$ cat src/rtl/uart_tx_periph.sv
// Memory-mapped 8N1 UART transmitter.
// The CPU writes a byte into a one-deep holding register at offset 0x00.
// STATUS at offset 0x04 reports busy, holding-full and a sticky overrun flag.
// The overrun flag is cleared by writing 1 to bit 2 of STATUS.
module uart_tx_periph #(
  parameter int CLKS_PER_BIT = 434,
  parameter int ADDR_W       = 8
) (
  input  logic              CLK,
  input  logic              CLR,
  input  logic              Sel,
  input  logic              MemWrite,
  input  logic [ADDR_W-1:0] Addr,
  input  logic [31:0]       WD,
  output logic [31:0]       RD,
  output logic              TX,
  output logic              Busy,
  output logic              Irq_empty
);

  localparam int                BAUD_W     = $clog2(CLKS_PER_BIT);
  localparam logic [BAUD_W-1:0] BAUD_TC    = BAUD_W'(CLKS_PER_BIT - 1);
  localparam logic [ADDR_W-3:0] IDX_DATA   = '0;
  localparam logic [ADDR_W-3:0] IDX_STATUS = (ADDR_W-2)'(1);

  typedef enum logic [1:0] {
    IDLE  = 2'd0,
    START = 2'd1,
    DATA  = 2'd2,
    STOP  = 2'd3
  } state_t;

  state_t            state_q, state_d;
  logic [BAUD_W-1:0] baud_q, baud_d;
  logic [2:0]        bit_q, bit_d;
  logic              tx_q, tx_d;
  logic              hold_full_q, hold_full_d;
  logic              ovr_q, ovr_d;
  logic [7:0]        holding_q;
  logic [7:0]        shift_q;

  logic [ADDR_W-3:0] addr_idx;
  logic              sel_data, sel_status;
  logic              wr_data, wr_status;
  logic              baud_tc;
  logic              xfer;
  logic              load_hold;
  logic              unused_bits;

  // Word-aligned decode; the byte lane bits and upper write data are don't-care.
  assign addr_idx    = Addr[ADDR_W-1:2];
  assign sel_data    = (addr_idx == IDX_DATA);
  assign sel_status  = (addr_idx == IDX_STATUS);
  assign wr_data     = Sel & MemWrite & sel_data;
  assign wr_status   = Sel & MemWrite & sel_status;
  assign baud_tc     = (baud_q == BAUD_TC);
  assign unused_bits = ^{WD[31:8], Addr[1:0]};

  // Transmit FSM next state, baud/bit counters and next TX level.
  always_comb begin
    state_d = state_q;
    baud_d  = baud_q + BAUD_W'(1);
    bit_d   = bit_q;
    tx_d    = tx_q;
    xfer    = 1'b0;
    case (state_q)
      IDLE: begin
        baud_d = '0;
        bit_d  = '0;
        tx_d   = 1'b1;
        if (hold_full_q) begin
          xfer    = 1'b1;
          state_d = START;
          tx_d    = 1'b0;
        end
      end
      START: begin
        if (baud_tc) begin
          baud_d  = '0;
          bit_d   = '0;
          state_d = DATA;
          tx_d    = shift_q[0];
        end
      end
      DATA: begin
        if (baud_tc) begin
          baud_d = '0;
          if (bit_q == 3'd7) begin
            state_d = STOP;
            tx_d    = 1'b1;
          end else begin
            bit_d = bit_q + 3'd1;
            tx_d  = shift_q[bit_q + 3'd1];
          end
        end
      end
      STOP: begin
        if (baud_tc) begin
          baud_d = '0;
          // Back-to-back frames: a pending byte skips IDLE entirely.
          if (hold_full_q) begin
            xfer    = 1'b1;
            state_d = START;
            tx_d    = 1'b0;
          end else begin
            state_d = IDLE;
          end
        end
      end
      default: begin
        state_d = IDLE;
        baud_d  = '0;
        bit_d   = '0;
        tx_d    = 1'b1;
      end
    endcase
  end

  // Holding-register occupancy and sticky overrun; a set on the same edge beats W1C.
  always_comb begin
    hold_full_d = hold_full_q;
    ovr_d       = ovr_q;
    load_hold   = 1'b0;
    if (wr_status && WD[2]) begin
      ovr_d = 1'b0;
    end
    if (wr_data) begin
      if (!hold_full_q || xfer) begin
        load_hold   = 1'b1;
        hold_full_d = 1'b1;
      end else begin
        ovr_d = 1'b1;
      end
    end else if (xfer) begin
      hold_full_d = 1'b0;
    end
  end

  // Control state register with synchronous active-low reset.
  always_ff @(posedge CLK) begin
    if (!CLR) begin
      state_q     <= IDLE;
      baud_q      <= '0;
      bit_q       <= '0;
      tx_q        <= 1'b1;
      hold_full_q <= 1'b0;
      ovr_q       <= 1'b0;
    end else begin
      state_q     <= state_d;
      baud_q      <= baud_d;
      bit_q       <= bit_d;
      tx_q        <= tx_d;
      hold_full_q <= hold_full_d;
      ovr_q       <= ovr_d;
    end
  end

  // Byte storage; validity is tracked by hold_full, so no reset is needed here.
  always_ff @(posedge CLK) begin
    if (load_hold) begin
      holding_q <= WD[7:0];
    end
    if (xfer) begin
      shift_q <= holding_q;
    end
  end

  // Combinational read mux; DATA and unmapped offsets read as zero.
  always_comb begin
    RD = 32'd0;
    if (Sel && sel_status) begin
      RD = {29'd0, ovr_q, hold_full_q, (state_q != IDLE)};
    end
  end

  assign TX        = tx_q;
  assign Busy      = (state_q != IDLE);
  assign Irq_empty = ~hold_full_q;

endmodule

$ cat config.mk
export PLATFORM = ihp-sg13g2
export DESIGN_NAME = uart_tx_periph
export DESIGN_NICKNAME = d
export VERILOG_FILES = /design/src/rtl/uart_tx_periph.sv
export SDC_FILE = /design/constraint.sdc
export NUM_CORES = 1
export LEC_CHECK = 0
export BUFFER_PORTS_ARGS = -buffer_cell sg13g2_buf_2
export CORE_MARGIN = 17
export CORE_UTILIZATION = 55
export CTS_BUF_LIST = sg13g2_buf_2 sg13g2_buf_4 sg13g2_buf_8
export DETAILED_ROUTE_END_ITERATION = 8
export PLACE_DENSITY = 0.88
export SYNTH_ARGS = -nofsm -noshare
export SYNTH_HDL_FRONTEND = slang
export SYNTH_SLANG_ARGS = --single-unit
$ cat constraint.sdc
create_clock -name CLK -period 2.15 [get_ports CLK]
set_input_delay 0.43 -clock CLK [delete_from_list [all_inputs] [get_ports CLK]]
set_output_delay 0.43 -clock CLK [all_outputs]
set_load 0.01 [all_outputs]
==> impl_metrics.yaml <==
status:
  status: "complete, no violations"
finish:
  finalNetCount: 299
  seq_area_sq_um: 1617
  drive_gt1_share_pct: 14.62
  area_growth_pct: 18.40
  num_antenna_cells: 0
  multiInputGateArea_sq_um: 1236
  n_fill_cell: 250
cts:
  cts_sinks: 33
  clk_pin_slew_ns: 0.04
  cts_tree: "done"
  cts_resized: 0
  htree_levels: 3
  hold_buffers: 0
  clk_latency_ns: 0.22
  cts_buffers: 9
  clk_path_buf_depth: 2
  root_buffer: "buf_4"
  postCtsSetupBuffers: 0
synth:
  synth_top_area_share_pct: 50.77
  synth_commonest_cells: "dfrbpq_1, buf_1, mux2_1"
  syn_area_per_cell_sq_um: 16.67
  synth.distinct_cells: 34
  synthesis.instances: 191
  yosys_register_bits: 33
  yosysWarnings: 1
  yosys-top-cells-area: "dfrbpq_1, mux2_1, buf_1"
  yosys.area.top_type: "dfrbpq_1"
  synth_most_common_cell: "dfrbpq_1"
  ys.flop_type: "dfrbpq_1"
  syn_area_sq_um: 3184
  synth_seq_area_share_pct: 50.77
timing:
  hold_viol: 0
  setup_viol: 0
  drv_fanout: 0
  tightest_slew_ns: 0.3212
  tns_ns: 0
  fmax_mhz: 634.2
  setup_ws_ns: 0.5731
  fin_crit_sh_pct: 73.34
  fin_crit_ns: 1.577
  skew_ns: 0.003388
  maxSlewViolCount: 0
  max_slew_margin_pct: 87.19
  rsz0062_at_grt: "no"
detailed_routing:
  via_per_inst: 4.954
  metal2Wirelength_mm: 2.774
  firstDrtPassIters: 4
  metal3_length_mm: 2.211
  wire_per_inst_um: 19.52
  totalWireLength_mm: 5.076
  ant_nets: 0
  wl_metal4_um: 91
  vias: 1288
  drt-initial-drc-count: 123
  drc_errors: 0
grt:
  antenna_found_initial: 0
  overflow: 0
  grt_pass1_wl_mm: 8.251
  grt_pass1_vias: 1321
  grt_max_degree: 9
  grt_use_total_pct: 6.310
floorplanning:
  die_w_um: 110.1
  taps: 0
  core_region_area_sq_um: 5412
  die-area_sq_um: 12120
  rows: 19
  io_pins: 79
  die_h_um: 110.1
  initial_core_util_pct: 58.83
power:
  leakage_nw: 120.6
  peakVddDrop_mv: 1.824
  power_per_cell_area_nw_per_um2: 318.6
worst_setup_path:
  cp.required_ns: 1.72
  cp-end-kind: "output port"
  critPathKind: "in -> out"
  start_kind: "input port"
  worstPathMaxFanout: 3
  crit_arrival_ns: 1.15
place:
  gp_congestion: 0.5283
  pre_cts_ws_ns: 0.6106
  hpwl_mm: 4.118
  io_buffers: 23
min_path:
  hold_class: "reg -> reg"
job:
  drv_cap: 0
## path summary, 6_finish.rpt
path | start | end | slack [ns] | cells after the start
hold / removal | ovr_q$_SDFF_PN0_ | ovr_q$_SDFF_PN0_ | 0.31 | 2
setup / recovery | Addr[6] | RD[2] | 0.57 | 5
hold reg to reg | ovr_q$_SDFF_PN0_ | ovr_q$_SDFF_PN0_ | 0.31 | 2
setup reg to reg | baud_q[7]$_SDFF_PP0_ | holding_q[3]$_DFFE_PP_ | 0.96 | 5
## where the power goes
part	internal (W)	switching (W)	total (W)
clock network	0.000163	0.000146	0.000309
registers	0.000844	0.00000452	0.000848
logic	0.0000159	0.0000275	0.0000434
## cells in the final DEF, fill, tap and decap left out, types with 9 or more instances in the layout
master,Yosys,routed
dfrbpq_1,33,33
tiehi,1,33
tielo,1,29
buf_2,1,23
inv_1,10,17
mux2_1,17,17
nor2_1,15,15
o21ai_1,12,12
nand3_1,9,9
buf_4,1,9
## routing by layer
layer / share of wire [%] / up-vias / track usage [%]
Metal5: 0 / - / 0
Metal4: 1.8 / 0 / 0
Metal3: 44 / 20 / 9.290
Metal2: 55 / 556 / 16.94
Metal1: - / 712 / -
## per-stage QoR
| stage | util (%) | hold slack [ns] | area [sq um] | std cells | total power (W) |
|---|---|---|---|---|---|
| finish | 69.66 | 0.3104 | 3770 | 260 | 0.001201 |
| global route | 69.66 | 0.3292 | 3770 | 260 | 0.001250 |
| CTS | 69.66 | 0.3172 | 3770 | 260 | 0.001209 |
| detailed placement | 66.54 | 0.3046 | 3602 | 244 | 0.0008978 |
| global placement | 66.54 | 0.3003 | 3602 | 244 | 0.0008963 |
| floorplan | - | 0.2774 | 3620 | 251 | 0.0008930 |
## cell type report
cell class | instances | area share (%)
Multi-Input combinational cell | 111 | 32.77
Sequential cell | 33 | 42.88
Clock buffer | 9 | 3.465
Timing Repair Buffer | 27 | 6.304
Clock inverter | 7 | 1.011
Tie cell | 62 | 11.93
Inverter | 11 | 1.636
## registers in the layout, summed over array words and instances (netlist names)
register     flops
baud_q           9
holding_q        8
shift_q          8
bit_q            3
state_q          2
TX               1
hold_full_q      1
ovr_q            1
## kinds of logic after synthesis
group,count (synthesis),synth area share [%]
muxes,17,9.687
DFF,33,50.77
AOI/OAI and AO/OA,23,7.235
xor gates and xnor gates,9,4.103
and+or+nand+nor,62,17.78
buffers and inverters,45,9.972
other,2,0.4558
## worst max-delay path, cell delays in order
cell and delay, ns:
buf_2 0.06, or2_1 0.11, nor4_1 0.30, and2_1 0.16, buf_2 0.09
(Power assumes the default switching activity.)
